This design was run with modified .lib files in place of the original ASAP7 PDK's. Gate delays, capacitances and power were changed (see the excerpt below), so these are not the results of the original ASAP7. The PDK's .lef, .gds and wire RC files are unchanged.

<file path="src/rtl/uart_pkg.sv">
// ---------------------------------------------------------------------------
// uart_pkg
//   Shared types and constants for the UART program/data loader.
//   rx_state_e : receive bit-FSM states (PARITY only used in 8E1 builds)
//   BYTE_WID   : width of one UART character
//   DATA_WID   : width of an assembled memory word
//   ADDR_STEP  : byte-address increment between consecutive words
// ---------------------------------------------------------------------------
package uart_pkg;

  typedef enum logic [2:0] {
    IDLE,
    START,
    DATA,
    PARITY,
    STOP
  } rx_state_e;

  localparam int BYTE_WID  = 8;
  localparam int DATA_WID  = 32;
  localparam int ADDR_STEP = 4;

endpackage

</file>
<file path="src/rtl/uart_rx_byte.sv">
// ---------------------------------------------------------------------------
// uart_rx_byte
//   Synchronises the asynchronous rx line (2 flops) and deserialises one
//   UART character at a time, LSB first, sampling each bit at its centre.
//   Build option: define UART_LOADER_PARITY_EN for 8E1 framing (an even-parity
//   bit follows the data bits); otherwise 8N1.
// Ports
//   clk        in   system clock
//   rst        in   synchronous reset, active-high
//   rx         in   asynchronous UART line, idle high
//   rx_byte    out  last received character (valid with byte_vld)
//   byte_vld   out  one-cycle strobe: character accepted at the stop sample
//   frame_err  out  one-cycle strobe: bad stop bit (or parity) at the stop sample
//   rx_idle    out  bit FSM is in IDLE
//   rx_level   out  synchronised line level
//   start_edge out  falling edge of the synchronised line
// ---------------------------------------------------------------------------
module uart_rx_byte
  import uart_pkg::*;
#(
  parameter int DIV = 16
) (
  input  logic                clk,
  input  logic                rst,
  input  logic                rx,
  output logic [BYTE_WID-1:0] rx_byte,
  output logic                byte_vld,
  output logic                frame_err,
  output logic                rx_idle,
  output logic                rx_level,
  output logic                start_edge
);

  localparam int CW = $clog2(DIV + 1);
  localparam logic [CW-1:0] HALF_CNT = CW'(DIV / 2);
  localparam logic [CW-1:0] FULL_CNT = CW'(DIV - 1);

  rx_state_e           state;
  rx_state_e           next_state;
  logic                rx_meta;
  logic                rx_sync;
  logic                rx_prev;
  logic [CW-1:0]       cnt;
  logic [2:0]          bit_idx;
  logic [BYTE_WID-1:0] shreg;
  logic                par_bad;
  logic                sample;

  // Two-flop synchroniser plus one more stage for edge detection; all reset to
  // the idle-high level so reset release never looks like a start edge.
  always_ff @(posedge clk) begin
    if (rst) begin
      rx_meta <= 1'b1;
      rx_sync <= 1'b1;
      rx_prev <= 1'b1;
    end else begin
      rx_meta <= rx;
      rx_sync <= rx_meta;
      rx_prev <= rx_sync;
    end
  end

  assign start_edge = rx_prev & ~rx_sync;
  assign rx_level   = rx_sync;

  // State register.
  always_ff @(posedge clk) begin
    if (rst) state <= IDLE;
    else     state <= next_state;
  end

  // The start bit is checked half a bit in; every later sample is one full bit
  // after the previous one, which keeps all samples bit-centred.
  always_comb begin
    sample = 1'b0;
    case (state)
      START:   sample = (cnt == HALF_CNT);
      DATA, PARITY, STOP: sample = (cnt == FULL_CNT);
      default: sample = 1'b0;
    endcase
  end

  // Next-state logic.
  always_comb begin
    next_state = state;
    case (state)
      IDLE:   if (start_edge) next_state = START;
      START:  if (sample) next_state = rx_sync ? IDLE : DATA;
      DATA: begin
        if (sample && bit_idx == 3'd7) begin
`ifdef UART_LOADER_PARITY_EN
          next_state = PARITY;
`else
          next_state = STOP;
`endif
        end
      end
      PARITY: if (sample) next_state = STOP;
      STOP:   if (sample) next_state = IDLE;
      default: next_state = IDLE;
    endcase
  end

  // Bit timer, bit index, shift register and parity check.
  always_ff @(posedge clk) begin
    if (rst) begin
      cnt     <= '0;
      bit_idx <= '0;
      shreg   <= '0;
      par_bad <= 1'b0;
    end else begin
      if (state == IDLE || sample) cnt <= '0;
      else                         cnt <= cnt + 1'b1;
      if (state == START) begin
        bit_idx <= '0;
        par_bad <= 1'b0;
      end
      if (state == DATA && sample) begin
        shreg   <= {rx_sync, shreg[BYTE_WID-1:1]};
        bit_idx <= bit_idx + 1'b1;
      end
      // Even parity: data bits plus parity bit must have an even number of ones.
      if (state == PARITY && sample) par_bad <= rx_sync ^ (^shreg);
    end
  end

  // Outputs: decisions are made at the stop sample so the FSM is back in IDLE
  // on the same edge the strobe is consumed.
  always_comb begin
    rx_idle   = (state == IDLE);
    rx_byte   = shreg;
    byte_vld  = 1'b0;
    frame_err = 1'b0;
    if (state == STOP && sample) begin
      byte_vld  = rx_sync & ~par_bad;
      frame_err = ~rx_sync | par_bad;
    end
  end

endmodule

</file>
<file path="src/rtl/uart_loader.sv">
// ---------------------------------------------------------------------------
// uart_loader
//   Serial program/data loader. Receives UART characters, packs them
//   little-endian into 32-bit words at auto-incrementing byte addresses and
//   strobes each word to the CPU. A long idle line after at least one word
//   ends the transfer (sticky done); after that all traffic is ignored.
//   Build option: UART_LOADER_PARITY_EN selects 8E1 framing (default 8N1).
// Ports
//   clk       in   system clock
//   rst       in   synchronous reset, active-high
//   rx        in   asynchronous UART line, idle high
//   data_out  out  assembled word, valid while we=1, held otherwise
//   addr_out  out  byte address of data_out (multiple of 4)
//   we        out  one-cycle word-write strobe
//   done      out  sticky: transfer finished
//   err       out  sticky: framing (or parity) error seen
// ---------------------------------------------------------------------------
module uart_loader
  import uart_pkg::*;
#(
  parameter int CLK_FREQ    = 100_000_000,
  parameter int BAUD        = 115_200,
  parameter int IDLE_CYCLES = 1_000_000
) (
  input  logic                clk,
  input  logic                rst,
  input  logic                rx,
  output logic [DATA_WID-1:0] data_out,
  output logic [DATA_WID-1:0] addr_out,
  output logic                we,
  output logic                done,
  output logic                err
);

  localparam int DIV = CLK_FREQ / BAUD;
  localparam logic [31:0] IDLE_MAX = 32'(IDLE_CYCLES);

  logic [BYTE_WID-1:0]          rx_byte;
  logic                         byte_vld;
  logic                         frame_err;
  logic                         rx_idle;
  logic                         rx_level;
  logic                         start_edge;
  logic [1:0]                   byte_cnt;
  logic [DATA_WID-BYTE_WID-1:0] word_buf;
  logic [DATA_WID-1:0]          word_addr;
  logic                         have_word;
  logic [31:0]                  idle_timer;
  logic                         idle_count;

  uart_rx_byte #(.DIV(DIV)) u_rx (
    .clk        (clk),
    .rst        (rst),
    .rx         (rx),
    .rx_byte    (rx_byte),
    .byte_vld   (byte_vld),
    .frame_err  (frame_err),
    .rx_idle    (rx_idle),
    .rx_level   (rx_level),
    .start_edge (start_edge)
  );

  // The timer saturates at IDLE_MAX so an empty transfer never wraps around.
  assign idle_count = rx_idle && rx_level && (idle_timer != IDLE_MAX);

  // Word packer, address counter, idle timer and sticky flags. Once done is
  // set nothing but reset changes the outputs again.
  always_ff @(posedge clk) begin
    if (rst) begin
      data_out   <= '0;
      addr_out   <= '0;
      we         <= 1'b0;
      done       <= 1'b0;
      err        <= 1'b0;
      byte_cnt   <= '0;
      word_buf   <= '0;
      word_addr  <= '0;
      have_word  <= 1'b0;
      idle_timer <= '0;
    end else begin
      we <= 1'b0;
      if (!done) begin
        if (frame_err) begin
          err      <= 1'b1;
          byte_cnt <= '0;
        end else if (byte_vld) begin
          if (byte_cnt == 2'd3) begin
            data_out  <= {rx_byte, word_buf};
            addr_out  <= word_addr;
            word_addr <= word_addr + DATA_WID'(ADDR_STEP);
            we        <= 1'b1;
            have_word <= 1'b1;
            byte_cnt  <= '0;
          end else begin
            word_buf[{byte_cnt, 3'b000} +: BYTE_WID] <= rx_byte;
            byte_cnt <= byte_cnt + 1'b1;
          end
        end

        if (start_edge) idle_timer <= '0;
        else if (idle_count) idle_timer <= idle_timer + 1'b1;

        // done rises on the same edge the timer reaches IDLE_MAX.
        if (!start_edge && idle_count && have_word &&
            idle_timer == IDLE_MAX - 32'd1)
          done <= 1'b1;
      end
    end
  end

endmodule

</file>
<file path="config.mk">
export PLATFORM = asap7
export DESIGN_NAME = uart_loader
export DESIGN_NICKNAME = d
export VERILOG_FILES = /design/src/rtl/uart_pkg.sv /design/src/rtl/uart_rx_byte.sv /design/src/rtl/uart_loader.sv
export SDC_FILE = /design/constraint.sdc
export NUM_CORES = 1
export LEC_CHECK = 0
export BUFFER_PORTS_ARGS = -buffer_cell BUFx2_ASAP7_75t_R
export CELL_PAD_IN_SITES_DETAIL_PLACEMENT = 2
export CELL_PAD_IN_SITES_GLOBAL_PLACEMENT = 2
export CORE_MARGIN = 1.5
export CORE_UTILIZATION = 36
export CORNER = WC
export DETAILED_ROUTE_END_ITERATION = 8
export GPL_ROUTABILITY_DRIVEN = 0
export GPL_TIMING_DRIVEN = 0
export PLACE_DENSITY = 0.78
export SLEW_MARGIN = 20
export SYNTH_ARGS = -nofsm -noshare
export SYNTH_HDL_FRONTEND = slang
export SYNTH_SLANG_ARGS = --single-unit
export TNS_END_PERCENT = 10
export WC_NLDM_LIB_FILES = /design/modified/asap7sc7p5t_AO_RVT_SS_nldm_211120.lib /design/modified/asap7sc7p5t_INVBUF_RVT_SS_nldm_220122.lib /design/modified/asap7sc7p5t_OA_RVT_SS_nldm_211120.lib /design/modified/asap7sc7p5t_SIMPLE_RVT_SS_nldm_211120.lib /design/modified/asap7sc7p5t_SEQ_RVT_SS_nldm_220123.lib
</file>
<file path="constraint.sdc">
# times in ps, capacitances in fF
create_clock -name clk -period 420 [get_ports clk]
set_input_delay 42 -clock clk [delete_from_list [all_inputs] [get_ports clk]]
set_output_delay 42 -clock clk [all_outputs]
set_load 1 [all_outputs]
</file>
<file path="asap7_excerpts/config.mk">
# From asap7/config.mk (excerpt)
# The design's config.mk overrides what is set with ?=.
export DONT_USE_CELLS          = *x1p*_ASAP7* *xp*_ASAP7*
export DONT_USE_CELLS          += SDF* ICG*
export IO_PLACER_H             ?= M4
export IO_PLACER_V             ?= M5
export PLACE_DENSITY ?= 0.60
export MIN_ROUTING_LAYER       ?= M2
export MIN_CLK_ROUTING_LAYER   ?= M4
export MAX_ROUTING_LAYER       ?= M7
</file>
<file path="asap7_excerpts/tech.lef">
# From asap7/lef/asap7_tech_1x_201209.lef (excerpt)
LAYER M2
  TYPE ROUTING ;
  DIRECTION HORIZONTAL ;
  WIDTH 0.018 ;
  PITCH 0.045 0.036 ;
END M2
LAYER M3
  TYPE ROUTING ;
  DIRECTION VERTICAL ;
  PITCH 0.036 ;
  WIDTH 0.018 ;
END M3
LAYER M4
  TYPE ROUTING ;
  DIRECTION HORIZONTAL ;
  PITCH 0.048 ;
  WIDTH 0.024 ;
END M4
LAYER M5
  TYPE ROUTING ;
  DIRECTION VERTICAL ;
  PITCH 0.048 ;
  WIDTH 0.024 ;
END M5
LAYER M6
  TYPE ROUTING ;
  DIRECTION HORIZONTAL ;
  PITCH 0.064 ;
  WIDTH 0.032 ;
END M6
LAYER M7
  TYPE ROUTING ;
  DIRECTION VERTICAL ;
  PITCH 0.064 ;
  WIDTH 0.032 ;
  TYPE ROUTING ;
  DIRECTION VERTICAL ;
END M7
# From asap7/lef/asap7sc7p5t_28_R_1x_220121a.lef (excerpt)
SITE asap7sc7p5t
  CLASS CORE ;
  SIZE 0.054 BY 0.270 ;
END asap7sc7p5t
</file>
<file path="asap7_excerpts/setRC.tcl">
# From asap7/setRC.tcl (excerpt)
# kohm/um and fF/um, for estimates until the routed wires are extracted.
set_layer_rc -layer M2 -resistance 4.62311E-02 -capacitance 1.84542E-01
set_layer_rc -layer M3 -resistance 3.63251E-02 -capacitance 1.53955E-01
set_layer_rc -layer M4 -resistance 2.03083E-02 -capacitance 1.89434E-01
set_layer_rc -layer M5 -resistance 1.93005E-02 -capacitance 1.71593E-01
set_layer_rc -layer M6 -resistance 1.18619E-02 -capacitance 1.76146E-01
set_layer_rc -layer M7 -resistance 1.25311E-02 -capacitance 1.47030E-01
set_wire_rc -signal -resistance 3.23151E-02 -capacitance 1.73323E-01
set_wire_rc -clock -resistance 5.13971E-02 -capacitance 1.44549E-01
</file>
<file path="asap7_excerpts/modified/cells.lib">
/* modified .lib: these are not the original PDK's values */
/* An excerpt, not the whole library; the values are the modified ones that the flow read. It holds,
   for a selection of cell families, the type with the most instances after synthesis (run 1). Some
   cells of the worst setup path after layout (run 1) are included. Some of that path's arcs have
   their delay table, with only the index points near the path's slews and loads. Where several
   tables fit an arc's edges, the slowest sets its delay; tables that set no delay on this path are
   left out. Further tables are examples, with their first few index points only. All files have the
   units and conditions of the first. Other cells, attributes and tables are omitted. */
/* /design/modified/asap7sc7p5t_AO_RVT_SS_nldm_211120.lib (modified) */
library (asap7sc7p5t_AO_RVT_SS_nldm_211120) {
  delay_model : table_lookup;
  capacitive_load_unit (1,ff);
  leakage_power_unit : "1pW";
  time_unit : "1ps";
  voltage_unit : "1V";
  nom_voltage : 0.63;
  lu_table_template (delay_template_7x7_x1) {
    variable_1 : input_net_transition;
    variable_2 : total_output_net_capacitance;
  }
  cell (AO211x2_ASAP7_75t_R) {
    area : 0.23328;
    pin (Y) {
      direction : output;
      function : "(A1 * A2) + (B) + (C)";
      timing () {
        related_pin : "A1";
        timing_sense : positive_unate;
        timing_type : combinational;
        cell_fall (delay_template_7x7_x1) {
          index_1 ("10, 20, 40");
          index_2 ("2.88, 5.76");
          values ( \
            "46.9433, 56.4298", \
            "49.17, 58.6557", \
            "53.1154, 62.5716" \
          );
        }
      }
    }
    pin (A1) {
      direction : input;
      capacitance : 0.641093;
      rise_capacitance : 0.634206;
      fall_capacitance : 0.641093;
    }
    pin (A2) {
      direction : input;
      capacitance : 0.603423;
      rise_capacitance : 0.599996;
      fall_capacitance : 0.603423;
    }
    pin (B) {
      direction : input;
      capacitance : 0.583682;
      rise_capacitance : 0.57723;
      fall_capacitance : 0.583682;
    }
    pin (C) {
      direction : input;
      capacitance : 0.613874;
      rise_capacitance : 0.613874;
      fall_capacitance : 0.612303;
    }
  }
  cell (AO21x1_ASAP7_75t_R) {
    area : 0.08748;
    leakage_power () {
      value : 2201.89;
    }
    pin (Y) {
      direction : output;
      function : "(A1 * A2) + (B)";
    }
    pin (A1) {
      direction : input;
      capacitance : 0.391025;
      rise_capacitance : 0.391025;
      fall_capacitance : 0.385366;
    }
    pin (A2) {
      direction : input;
      capacitance : 0.401472;
      rise_capacitance : 0.401291;
      fall_capacitance : 0.401472;
    }
    pin (B) {
      direction : input;
      capacitance : 0.402147;
      rise_capacitance : 0.399259;
      fall_capacitance : 0.402147;
    }
  }
}
/* /design/modified/asap7sc7p5t_INVBUF_RVT_SS_nldm_220122.lib (modified) */
library (asap7sc7p5t_INVBUF_RVT_SS_nldm_211120) {
  lu_table_template (delay_template_7x7_x1) {
    variable_1 : input_net_transition;
    variable_2 : total_output_net_capacitance;
  }
  power_lut_template (power_template_7x7_x1) {
    variable_1 : input_transition_time;
    variable_2 : total_output_net_capacitance;
  }
  cell (BUFx2_ASAP7_75t_R) {
    area : 0.0729;
    leakage_power () {
      value : 2376.23;
    }
    pin (Y) {
      direction : output;
      function : "A";
      internal_power () {
        related_pin : "A";
        rise_power (power_template_7x7_x1) {
          index_1 ("5, 10");
          index_2 ("1.44, 2.88");
          values ( \
            "0.157474, 0.164647", \
            "0.155297, 0.162229" \
          );
        }
      }
    }
    pin (A) {
      direction : input;
      capacitance : 0.501435;
      rise_capacitance : 0.501435;
      fall_capacitance : 0.501311;
    }
  }
  cell (BUFx3_ASAP7_75t_R) {
    area : 0.08748;
    pin (Y) {
      direction : output;
      function : "A";
      timing () {
        related_pin : "A";
        timing_sense : positive_unate;
        timing_type : combinational;
        cell_rise (delay_template_7x7_x1) {
          index_1 ("20, 40");
          index_2 ("1.44, 2.88");
          values ( \
            "28.2288, 32.1122", \
            "35.2025, 39.1306" \
          );
        }
      }
    }
    pin (A) {
      direction : input;
      capacitance : 0.58183;
      rise_capacitance : 0.581779;
      fall_capacitance : 0.58183;
    }
  }
  cell (INVx1_ASAP7_75t_R) {
    area : 0.04374;
    leakage_power () {
      value : 947.592;
    }
    pin (Y) {
      direction : output;
      function : "!A";
    }
    pin (A) {
      direction : input;
      capacitance : 0.596129;
      rise_capacitance : 0.596129;
      fall_capacitance : 0.595455;
    }
  }
  cell (INVx2_ASAP7_75t_R) {
    area : 0.05832;
    pin (Y) {
      direction : output;
      function : "!A";
      timing () {
        related_pin : "A";
        timing_sense : negative_unate;
        timing_type : combinational;
        cell_fall (delay_template_7x7_x1) {
          index_1 ("40, 80, 160");
          index_2 ("2.88, 5.76, 11.52");
          values ( \
            "16.4395, 22.6873, 32.781", \
            "22.4862, 31.1807, 43.8062", \
            "30.4474, 42.6709, 60.5868" \
          );
        }
      }
    }
    pin (A) {
      direction : input;
      capacitance : 1.14264;
      rise_capacitance : 1.14264;
      fall_capacitance : 1.14088;
    }
  }
}
/* /design/modified/asap7sc7p5t_OA_RVT_SS_nldm_211120.lib (modified) */
library (asap7sc7p5t_OA_RVT_SS_nldm_211120) {
  lu_table_template (delay_template_7x7_x1) {
    variable_1 : input_net_transition;
    variable_2 : total_output_net_capacitance;
  }
  power_lut_template (power_template_7x7_x1) {
    variable_1 : input_transition_time;
    variable_2 : total_output_net_capacitance;
  }
  cell (OA211x2_ASAP7_75t_R) {
    area : 0.11664;
    leakage_power () {
      value : 4713.91;
    }
    pin (Y) {
      direction : output;
      function : "(A1 * B * C) + (A2 * B * C)";
      timing () {
        related_pin : "B";
        timing_sense : positive_unate;
        timing_type : combinational;
        when : "(A1 * !A2 * C)";
        cell_rise (delay_template_7x7_x1) {
          index_1 ("20, 40, 80");
          index_2 ("1.44, 2.88");
          values ( \
            "45.4756, 52.3823", \
            "50.97, 57.8554", \
            "60.3553, 67.3343" \
          );
        }
      }
      internal_power () {
        related_pin : "C";
        when : "(!A1 * A2 * B)";
        rise_power (power_template_7x7_x1) {
          index_1 ("5, 10, 20");
          index_2 ("1.44, 2.88");
          values ( \
            "0.222074, 0.227894", \
            "0.22103, 0.226867", \
            "0.219191, 0.225491" \
          );
        }
      }
    }
    pin (A1) {
      direction : input;
      capacitance : 0.362014;
      rise_capacitance : 0.360043;
      fall_capacitance : 0.362014;
    }
    pin (A2) {
      direction : input;
      capacitance : 0.385122;
      rise_capacitance : 0.385122;
      fall_capacitance : 0.384762;
    }
    pin (B) {
      direction : input;
      capacitance : 0.291954;
      rise_capacitance : 0.291954;
      fall_capacitance : 0.287948;
    }
    pin (C) {
      direction : input;
      capacitance : 0.300125;
      rise_capacitance : 0.300125;
      fall_capacitance : 0.294615;
    }
  }
}
/* /design/modified/asap7sc7p5t_SIMPLE_RVT_SS_nldm_211120.lib (modified) */
library (asap7sc7p5t_SIMPLE_RVT_SS_nldm_211120) {
  lu_table_template (delay_template_7x7_x1) {
    variable_1 : input_net_transition;
    variable_2 : total_output_net_capacitance;
  }
  cell (AND3x1_ASAP7_75t_R) {
    area : 0.08748;
    leakage_power () {
      value : 2563.26;
    }
    pin (Y) {
      direction : output;
      function : "(A * B * C)";
      timing () {
        related_pin : "A";
        timing_sense : positive_unate;
        timing_type : combinational;
        cell_rise (delay_template_7x7_x1) {
          index_1 ("5, 10");
          index_2 ("0.72, 1.44, 2.88");
          values ( \
            "22.6541, 26.7752, 33.9247", \
            "23.5092, 27.606, 34.776" \
          );
        }
      }
    }
    pin (A) {
      direction : input;
      capacitance : 0.411501;
      rise_capacitance : 0.410285;
      fall_capacitance : 0.411501;
    }
    pin (B) {
      direction : input;
      capacitance : 0.38335;
      rise_capacitance : 0.38335;
      fall_capacitance : 0.376488;
    }
    pin (C) {
      direction : input;
      capacitance : 0.382757;
      rise_capacitance : 0.382757;
      fall_capacitance : 0.374569;
    }
  }
  cell (NAND2x1_ASAP7_75t_R) {
    area : 0.08748;
    leakage_power () {
      value : 1866.42;
    }
    pin (Y) {
      direction : output;
      function : "(!A) + (!B)";
      timing () {
        related_pin : "B";
        timing_sense : negative_unate;
        timing_type : combinational;
        cell_rise (delay_template_7x7_x1) {
          index_1 ("10, 20, 40");
          index_2 ("0.72, 1.44");
          values ( \
            "13.263, 17.9676", \
            "16.6706, 21.2037", \
            "21.9502, 27.9183" \
          );
        }
      }
    }
    pin (A) {
      direction : input;
      capacitance : 0.73067;
      rise_capacitance : 0.73067;
      fall_capacitance : 0.705012;
    }
    pin (B) {
      direction : input;
      capacitance : 0.730311;
      rise_capacitance : 0.730238;
      fall_capacitance : 0.730311;
    }
  }
  cell (NOR2x1_ASAP7_75t_R) {
    area : 0.08748;
    leakage_power () {
      value : 1974.69;
    }
    pin (Y) {
      direction : output;
      function : "(!A * !B)";
      timing () {
        related_pin : "A";
        timing_sense : negative_unate;
        timing_type : combinational;
        cell_rise (delay_template_7x7_x1) {
          index_1 ("5, 10");
          index_2 ("0.72, 1.44");
          values ( \
            "12.5502, 16.7353", \
            "14.0191, 18.2353" \
          );
        }
      }
    }
    pin (A) {
      direction : input;
      capacitance : 0.78037;
      rise_capacitance : 0.757866;
      fall_capacitance : 0.78037;
    }
    pin (B) {
      direction : input;
      capacitance : 0.793193;
      rise_capacitance : 0.793193;
      fall_capacitance : 0.791763;
    }
  }
  cell (OR3x1_ASAP7_75t_R) {
    area : 0.08748;
    leakage_power () {
      value : 2667.86;
    }
    pin (Y) {
      direction : output;
      function : "(A) + (B) + (C)";
      timing () {
        related_pin : "C";
        timing_sense : positive_unate;
        timing_type : combinational;
        cell_fall (delay_template_7x7_x1) {
          index_1 ("10, 20, 40");
          index_2 ("0.72, 1.44");
          values ( \
            "30.1126, 33.8726", \
            "31.4771, 35.2313", \
            "33.9738, 37.7236" \
          );
        }
      }
    }
    pin (A) {
      direction : input;
      capacitance : 0.444835;
      rise_capacitance : 0.444835;
      fall_capacitance : 0.444236;
    }
    pin (B) {
      direction : input;
      capacitance : 0.413831;
      rise_capacitance : 0.40849;
      fall_capacitance : 0.413831;
    }
    pin (C) {
      direction : input;
      capacitance : 0.414253;
      rise_capacitance : 0.407017;
      fall_capacitance : 0.414253;
    }
  }
  cell (TIELOx1_ASAP7_75t_R) {
    area : 0.04374;
    leakage_power () {
      value : 2.93161;
    }
    pin (L) {
      direction : output;
      function : "0";
    }
  }
  cell (XNOR2x2_ASAP7_75t_R) {
    area : 0.16038;
    leakage_power () {
      value : 7543.91;
    }
    pin (Y) {
      direction : output;
      function : "(A * B) + (!A * !B)";
      timing () {
        related_pin : "A";
        timing_sense : positive_unate;
        timing_type : combinational;
        when : "B";
        cell_rise (delay_template_7x7_x1) {
          index_1 ("5, 10, 20");
          index_2 ("1.44, 2.88, 5.76");
          values ( \
            "29.9701, 35.5011, 45.0577", \
            "31.2139, 36.7468, 46.3043", \
            "33.6653, 39.1881, 48.7486" \
          );
        }
      }
    }
    pin (A) {
      direction : input;
      capacitance : 0.839038;
      rise_capacitance : 0.838281;
      fall_capacitance : 0.839038;
    }
    pin (B) {
      direction : input;
      capacitance : 0.798676;
      rise_capacitance : 0.798676;
      fall_capacitance : 0.719493;
    }
  }
}
/* /design/modified/asap7sc7p5t_SEQ_RVT_SS_nldm_220123.lib (modified) */
library (asap7sc7p5t_SEQ_RVT_SS_nldm_220123) {
  lu_table_template (delay_template_7x7) {
    variable_1 : input_net_transition;
    variable_2 : total_output_net_capacitance;
  }
  power_lut_template (passive_power_template_7x1) {
    variable_1 : input_transition_time;
  }
  cell (DFFHQNx1_ASAP7_75t_R) {
    area : 0.2916;
    leakage_power () {
      value : 5603.87;
    }
    pin (QN) {
      direction : output;
      function : "IQN";
      timing () {
        related_pin : "CLK";
        timing_sense : non_unate;
        timing_type : rising_edge;
        cell_rise (delay_template_7x7) {
          index_1 ("10, 20, 40");
          index_2 ("1.44, 2.88, 5.76");
          values ( \
            "64.2359, 74.5007, 91.8088", \
            "67.2497, 77.5106, 94.8256", \
            "72.8242, 83.0849, 100.397" \
          );
        }
      }
    }
    pin (CLK) {
      direction : input;
      capacitance : 0.491302;
      rise_capacitance : 0.491224;
      fall_capacitance : 0.491302;
      internal_power () {
        when : "(!D * !QN)";
        fall_power (passive_power_template_7x1) {
          index_1 ("5, 10, 20");
          values ( \
            "0.473867, 0.471659, 0.467357" \
          );
        }
      }
    }
    pin (D) {
      direction : input;
      capacitance : 0.577199;
      rise_capacitance : 0.577199;
      fall_capacitance : 0.570523;
    }
    ff (IQN,IQNN) {
      clocked_on : "CLK";
      next_state : "!D";
    }
  }
}
</file>
The following results are with the modified .lib, not the original.
# == Cells and area after synthesis (run 1), for the excerpt's cell types ==
# synth_cell_usage
cell_type,n,total_area_um2
BUFx2,192,13.997
DFFHQNx1,182,53.071
INVx1,133,5.817
NAND2x1,100,8.748
OA211x2,96,11.197
OR3x1,59,5.161
AO21x1,36,3.149
NOR2x1,36,3.149
AND3x1,29,2.537
BUFx3,11,0.962
XNOR2x2,9,1.443
AO211x2,5,1.166
TIELOx1,1,0.044
types not in the excerpt (21),221,25.092
total,1110,135.536

# == Worst setup path after layout (run 1), arc by arc ==
# Extracted parasitics: loads include the wires, and delays are computed at the effective capacitance, not at the whole load.
# layout_path_start
path_kind,flip-flop to flip-flop
launch_clk_at_ps,133.7
# layout_arcs
cell_type,arc,edges,wire_delay_in_ps,input_transition_ps,fanout,load_cap_fF,cell_delay_ps,out_arrival_ps
DFFHQNx1,CLK -> QN,rise -> rise,0.0,28.6,4,4.06,86.9,220.6
INVx2,A -> Y,rise -> fall,0.3,62.8,4,3.43,21.2,242.1
OR3x1,C -> Y,fall -> fall,0.3,23.5,2,1.36,35.2,277.5
OR4x2,D -> Y,fall -> fall,0.2,17.7,6,4.82,59.4,337.1
BUFx6f,A -> Y,fall -> fall,1.2,33.4,4,2.74,34.5,372.8
AO211x2,A1 -> Y,fall -> fall,0.4,13.0,4,5.43,55.1,428.2
BUFx6f,A -> Y,fall -> fall,1.8,42.8,5,5.36,40.4,470.3
NAND2x1,B -> Y,fall -> rise,1.5,19.1,1,0.62,15.7,487.5
OA211x2,B -> Y,rise -> rise,0.1,23.6,1,0.92,43.9,531.5
BUFx3,A -> Y,rise -> rise,0.1,20.1,1,0.93,26.8,558.5
# layout_capture
t_arrival_ps,558.6
t_required_ps,536.2
slack_ps,-22.4

The following results are with the modified .lib, not the original.
==> summary.txt, run 1 <==
Initial DRT Pass Iterations - 4
Synth Register Bits - 182
Fillers - 2,278
VDD IR max - 0.002058 V
Hold_ws - 10.29 ps
Slew Limit Fails - 0
WL M2 - 1404 um
M4 WL post-DR - 134 um
Total CTS buffers - 17
Clock Tree Buf Depth - 2
Core area - 371.6 um2
Area added between synthesis and finish - 14.93%
Largest net degree at the start of global routing - 17
Final wirelength - 3365 um
Pwr dens - 5277 mW/mm2
PnR Total Power - 822.0 uW
Leading area contributor after synthesis - DFFHQNx1
Synth Flop Type - DFFHQNx1
Root buffer selected by CTS - BUFx4
Actual slew at the worst max-slew pin - 131.2 ps
Reg clk slew, reported paths - 29 ps
Async SR Flop Fraction - 0%
HPWL Detailed - 2322 um
Die Span X - 22.40 um
Worst Skew - 10.30 ps
Fraction of layout cells with a size suffix above 1 - 40.32%
DRT antenna net count - 0
YS warnings - 1
Number of global-route vias before repair - 9,484
Crit. End Element - flip-flop
First-pass GRT wire length - 5069 um
Commonest cells post-synth - BUFx2, DFFHQNx1, INVx1
Mean Syn Cell Area - 0.1221 um2
Residual DRC - 0
Total clock sinks - 182
Area fraction of the dominant cell type after synthesis - 39.16%
Worst-Skew Late Latency - 136 ps
Setup WS post-layout - -22.36 ps
Initial Util - 36.47%
Final Hold Viols - 0
Seq/Total Area, Yosys - 39.16%
Nets - 1,183
Die Y - 22.40 um
WP data arrival - 559 ps
Crit Path Class - reg -> reg
CTS tree - built
DRT iter0 DRCs - 152
Status - finished, violations left
Fin cells - 1,335
Avg WL per Cell - 2.521 um
RSZ-0062 raised after global routing - true
Dominant cells by area after synthesis - DFFHQNx1, BUFx2, OA211x2, NAND2x1, INVx1
Tmin final - 442.4 ps
Failing checks - negative setup slack
Most frequent cell after synthesis - BUFx2
Worst Hold Class - in -> reg
Die area - 501.9 um2
Cells after synthesis - 1,110
Total track usage - 7.850%
CP max FO - 6
Endpoints failing setup - 94
Max Fclk - 2261 MHz
IO Port Bufs - 67
Yosys cell types - 34
FP Rows - 71
Final Cycle Share - 105.3%
Max-slew headroom - 58.99%
# diodes - 0
Max-cap viol count - 0
Routed wl M3 - 1758 um
DP Cell Count - 1,320
Critical path launch point type - flip-flop
Vias per std cell - 7.243
Total grt overflow - 0
DR vias - 9,669
Worst endpoint required time - 536 ps
Static leakage - 3.950 uW
H-tree depth - 4
Synthesized cell area - 135.5 um2
IO Pins - 70
-- routing by layer --
metal  up-vias  part of all wire, %  track usage, %
M7           -                    0               0
M6           0                    0               0
M5           0                  2.0           1.661
M4          65                  4.0           1.390
M3         261                   52           17.15
M2        5558                   42           17.55
M1        3785                    -               -
-- cell type report --
| cell class | instances | area, um2 | share of cell area (%) |
|---|---|---|---|
| Multi-Input combinational cell | 590 | 62.45 | 40.09 |
| Inverter | 133 | 5.847 | 3.753 |
| Clock buffer | 22 | 4.010 | 2.574 |
| Sequential cell | 182 | 53.07 | 34.07 |
| Buffer | 126 | 12.96 | 8.321 |
| Timing Repair Buffer | 128 | 12.12 | 7.778 |
| Tie cell | 2 | 0.08748 | 0.05616 |
| Clock inverter | 10 | 1.094 | 0.7020 |
| Tap cell | 142 | 4.141 | 2.658 |
-- report_power, final --
group / internal (uW) / leakage [uW] / switching [uW]
combinational: 18.5 / 3.01 / 18.7
clock: 185 / 0.121 / 168
sequential: 426 / 0.817 / 1.84
-- state kept, by name, indices dropped and copies added (netlist names), 2 cells and up --
signal        cells
addr_out         30
u_rx.rx_byte      8
u_rx.state        3
data_out         32
u_rx.bit_idx      3
u_rx.cnt         10
word_buf         24
byte_cnt          2
idle_timer       32
word_addr        30
-- stage by stage --
stage / utilization [%] / worst slack (ps) / TNS, ps / instance area, um2
after floorplan: - / -39.19 / -2635 / 136.1
after global placement: 39.04 / -122.6 / -9722 / 145.1
after detailed placement: 39.04 / -125.8 / -10091 / 145.1
after CTS: 41.76 / -24.67 / -1610 / 155.2
after global routing: 41.92 / -35.99 / -2998 / 155.8
final: 41.92 / -22.36 / -987.4 / 155.8
-- cells in the final DEF, fill, tap and decap left out, types with 21 or more instances in the layout --
master / count
DFFHQNx1: 182
BUFx2: 160
INVx1: 131
OA211x2: 96
NAND2x1: 93
OR3x1: 59
BUFx3: 45
NOR2x1: 36
AO21x1: 35
AND3x1: 29
OR4x1: 28
BUFx6f: 26
OR2x2: 26
AOI21x1: 24
OAI21x1: 24
OA21x2: 24
BUFx12f: 21
-- logic make-up (layout without fill, tap and decap cells) --
kind of cell,Yosys count,count (layout),synth area share (%)
other,1,2,0.03227
AND/OR/NAND/NOR,346,346,23.72
XOR/XNOR,11,11,1.302
buffers and inverters,337,419,15.44
flip-flops,182,182,39.16
AO/OA/AOI/OAI,233,233,20.35
-- worst max-delay path, cell delays in order (launching register included) --
cell,delay [ps]
DFFHQNx1,87
INVx2,21
OR3x1,35
OR4x2,59
BUFx6f,34
AO211x2,55
BUFx6f,40
NAND2x1,16
OA211x2,44
BUFx3,27
-- final timing paths --
kind                                    start       endpoint  slack [ps]  cells after the start
worst max-delay path            u_rx.state[1]   word_buf[11]         -22                      9
worst min-delay path                      rst   u_rx.rx_prev          10                      4
worst max register to register  u_rx.state[1]   word_buf[11]         -22                      9
worst min register to register   u_rx.rx_meta  u_rx.rx_level          56                      1
-- repair_timing --
action | 4_1_cts | 5_1_grt
gates cloned | 7 | 6
hold endpoints to repair | 2 | 0
pin swaps | 23 | 57
resized for setup | 156 | 36
hold buffers | 3 | 0
setup endpoints to repair | 149 | 159
setup buffers | 28 | 17
Power figures use the tool's default switching activity.
==> run 2: changes to the inputs <==
--- a/config.mk
+++ b/config.mk
@@ -14,10 +14,10 @@
 export DETAILED_ROUTE_END_ITERATION = 8
 export GPL_ROUTABILITY_DRIVEN = 0
 export GPL_TIMING_DRIVEN = 0
-export PLACE_DENSITY = 0.78
+export PLACE_DENSITY_LB_ADDON = 0.15
 export SLEW_MARGIN = 20
 export SYNTH_ARGS = -nofsm -noshare
 export SYNTH_HDL_FRONTEND = slang
 export SYNTH_SLANG_ARGS = --single-unit
-export TNS_END_PERCENT = 10
+export TNS_END_PERCENT = 30
 export WC_NLDM_LIB_FILES = /design/modified/asap7sc7p5t_AO_RVT_SS_nldm_211120.lib /design/modified/asap7sc7p5t_INVBUF_RVT_SS_nldm_220122.lib /design/modified/asap7sc7p5t_OA_RVT_SS_nldm_211120.lib /design/modified/asap7sc7p5t_SIMPLE_RVT_SS_nldm_211120.lib /design/modified/asap7sc7p5t_SEQ_RVT_SS_nldm_220123.lib
The following results are with the modified .lib, not the original.
==> run 2 against run 1 <==
  * The flow still finishes with violations (negative setup slack)
  * Clock-buffer cell count did not move
  * Setup slack got worse by 16 ps
  * Routed wire length rose by 0.51%
  * Sequential power barely moved
  * Non-clock buffer count rose by 8
  * Sequential share of layout area fell by 0.30 points
  * Largest power group unchanged
==> summary.txt, run 2 (same netlist as run 1, synthesis figures left out) <==
PnR Total Power - 844.7 uW (+2.8%)
H-tree depth - 4 (unchanged)
Worst endpoint required time - 547 ps (+11 ps)
# diodes - 0 (unchanged)
DRT antenna net count - 0 (unchanged)
First-pass GRT wire length - 5159 um (+1.8%)
Die area - 501.9 um2 (unchanged)
Max-slew headroom - 58.11% (-0.87 points)
CTS tree - built
Crit-path slowest cell - DFFHQNx1
Clock Tree Buf Depth - 2 (unchanged)
CP max FO - 8 (+2)
Net Sw Power - 193.2 uW (+2.5%)
Worst Hold Class - in -> reg
Slew Limit Fails - 0 (unchanged)
Area added between synthesis and finish - 15.95%
Total grt overflow - 0 (unchanged)
Die Span X - 22.40 um (unchanged)
Sequential Power Share - 50.8% (-1.4 points)
Commonest cells after routing, fill and taps aside - DFFHQNx1, BUFx2, INVx1
Crit-path cells - BUFx3 > INVx2 > OR3x1 > OR4x1 > BUFx6f > AOI211x1 > BUFx6f > BUFx6f > BUFx12f > NAND2x1 > OA211x2
Status - finished, violations left
Tmin final - 458.4 ps (+16.04 ps)
CP dominant cell by count - BUFx6f
Leading cell type in the layout, fill and taps excluded - DFFHQNx1
Hold_ws - 17.90 ps (+7.609 ps)
Worst-Skew Late Latency - 137 ps (about the same)
Max-cap viol count - 0 (unchanged)
Core area - 371.6 um2 (unchanged)
Multi-input logic area - 62.50 um2 (about the same)
IO Port Bufs - 67 (unchanged)
Avg WL per Cell - 2.518 um (about the same)
Failing checks - negative setup slack
Endpoints failing setup - 117 (+24%)
DR vias - 9,591 (-0.81%)
DRT iter0 DRCs - 171 (+13%)
Final setup TNS - -1967 ps (-979.8 ps)
Area occupied by registers - 53.07 um2 (unchanged)
P_int - 647.5 uW (+2.8%)
FP Rows - 71 (unchanged)
Vias per std cell - 7.141 (-1.4%)
VDD IR max - 0.002198 V (+6.8%)
Setup WS post-layout - -38.40 ps (-16.04 ps)
Total track usage - 8.041% (+0.19 points)
HPWL Detailed - 2376 um (+2.3%)
Critical path launch point type - flip-flop
Final Util - 42.29% (+0.37 points)
RSZ-0062 raised after global routing - true
Reg clk slew, reported paths - 28 ps (about the same)
Clock power frac - 44.4% (+1.5 points)
Final Hold Viols - 0 (unchanged)
Initial DRT Pass Iterations - 4 (unchanged)
IO Pins - 70 (unchanged)
Worst Skew - 10.67 ps (+0.3745 ps)
Root buffer selected by CTS - BUFx4
Largest net degree at the start of global routing - 17 (unchanged)
Fillers - 2,284 (+0.26%)
Number of global-route vias before repair - 9,351 (-1.4%)
Final Cycle Share - 109.1% (+3.8 points)
Comb pwr share - 4.8% (about the same)
Residual DRC - 0 (unchanged)
Switching Fraction - 22.88% (-0.049 points)
Pwr dens - 5375 mW/mm2 (+1.9%)
Total CTS buffers - 17 (unchanged)
Fraction of layout cells with a size suffix above 1 - 40.72% (+0.40 points)
Total clock sinks - 182 (unchanged)
Largest regs - data_out (32), idle_timer (32)
Max Fclk - 2181 MHz (-3.5%)
WP data arrival - 586 ps (+27 ps)
Crit Path Class - reg -> reg
Max incr delay on CP - 72 ps (-15 ps)
Die Y - 22.40 um (unchanged)
Final wirelength - 3382 um (+0.51%)
Crit. End Element - flip-flop
Actual slew at the worst max-slew pin - 134.0 ps (+2.798 ps)
Nets - 1,191 (+0.68%)
Static leakage - 3.994 uW (+1.1%)
Initial Util - 36.47% (unchanged)
==> run 2: path summary, 6_finish.rpt <==
kind	from	end	slack, ps	cells after the start
worst max-delay path	u_rx.state[2]	addr_out[19]	-38	11
worst min-delay path	rx	u_rx.rx_meta	18	5
worst max register to register	u_rx.state[2]	addr_out[19]	-38	11
worst min register to register	u_rx.rx_meta	u_rx.rx_level	50	1
==> run 2: metrics by stage <==
stage,cell area [um2],instances,worst slack (ps)
global route,157.2,1343,-49.88
detailed placement,145.3,1320,-129.1
CTS,153.6,1330,-37.98
finish,157.2,1343,-38.40
floorplan,136.3,1111,-39.13
global placement,145.3,1320,-122.6
==> run 2: worst max-delay path: cells and delay by family, from the launching register on <==
kind	cells	cell delay (ps)
and+or+nand+nor	3	93
buffers and inverters	6	190
DFF	1	72
AOI/OAI and AO/OA	2	86
==> run 2: cell type report <==
| type | instances | share of cell area [%] |
|---|---|---|
| tie | 2 | 0.05566 |
| tap | 142 | 2.635 |
| clock inverter | 10 | 0.8813 |
| multi-input combinational | 590 | 39.77 |
| inverter | 133 | 3.729 |
| sequential | 182 | 33.77 |
| buffer | 134 | 8.962 |
| timing repair buffer | 128 | 7.431 |
| clock buffer | 22 | 2.765 |
==> run 2: power groups by stage <==
stage | registers [uW] | clock network (uW) | logic, uW
floorplan | 445 | 0 | 30.8
global placement | 445 | 0 | 37.0
detailed placement | 445 | 0 | 37.2
CTS | 429 | 381 | 40.1
global route | 429 | 395 | 42.7
finish | 429 | 375 | 40.6
==> run 2: per-layer routing <==
layer	share of wire [%]	GRT usage [%]	wire length (um)
M2	43	18.14	1439
M3	52	17.34	1768
M4	3.3	1.657	113
M5	1.8	1.598	60
M6	0	0	0
M7	0	0	0
==> run 2: what timing repair did <==
item	4_1_cts	5_1_grt
hold buffers	3	0
hold endpoints to repair	2	0
setup buffers	23	20
endpoints found under the setup margin	151	161
resized for setup	107	74
pin swaps	25	32
gates cloned	10	5
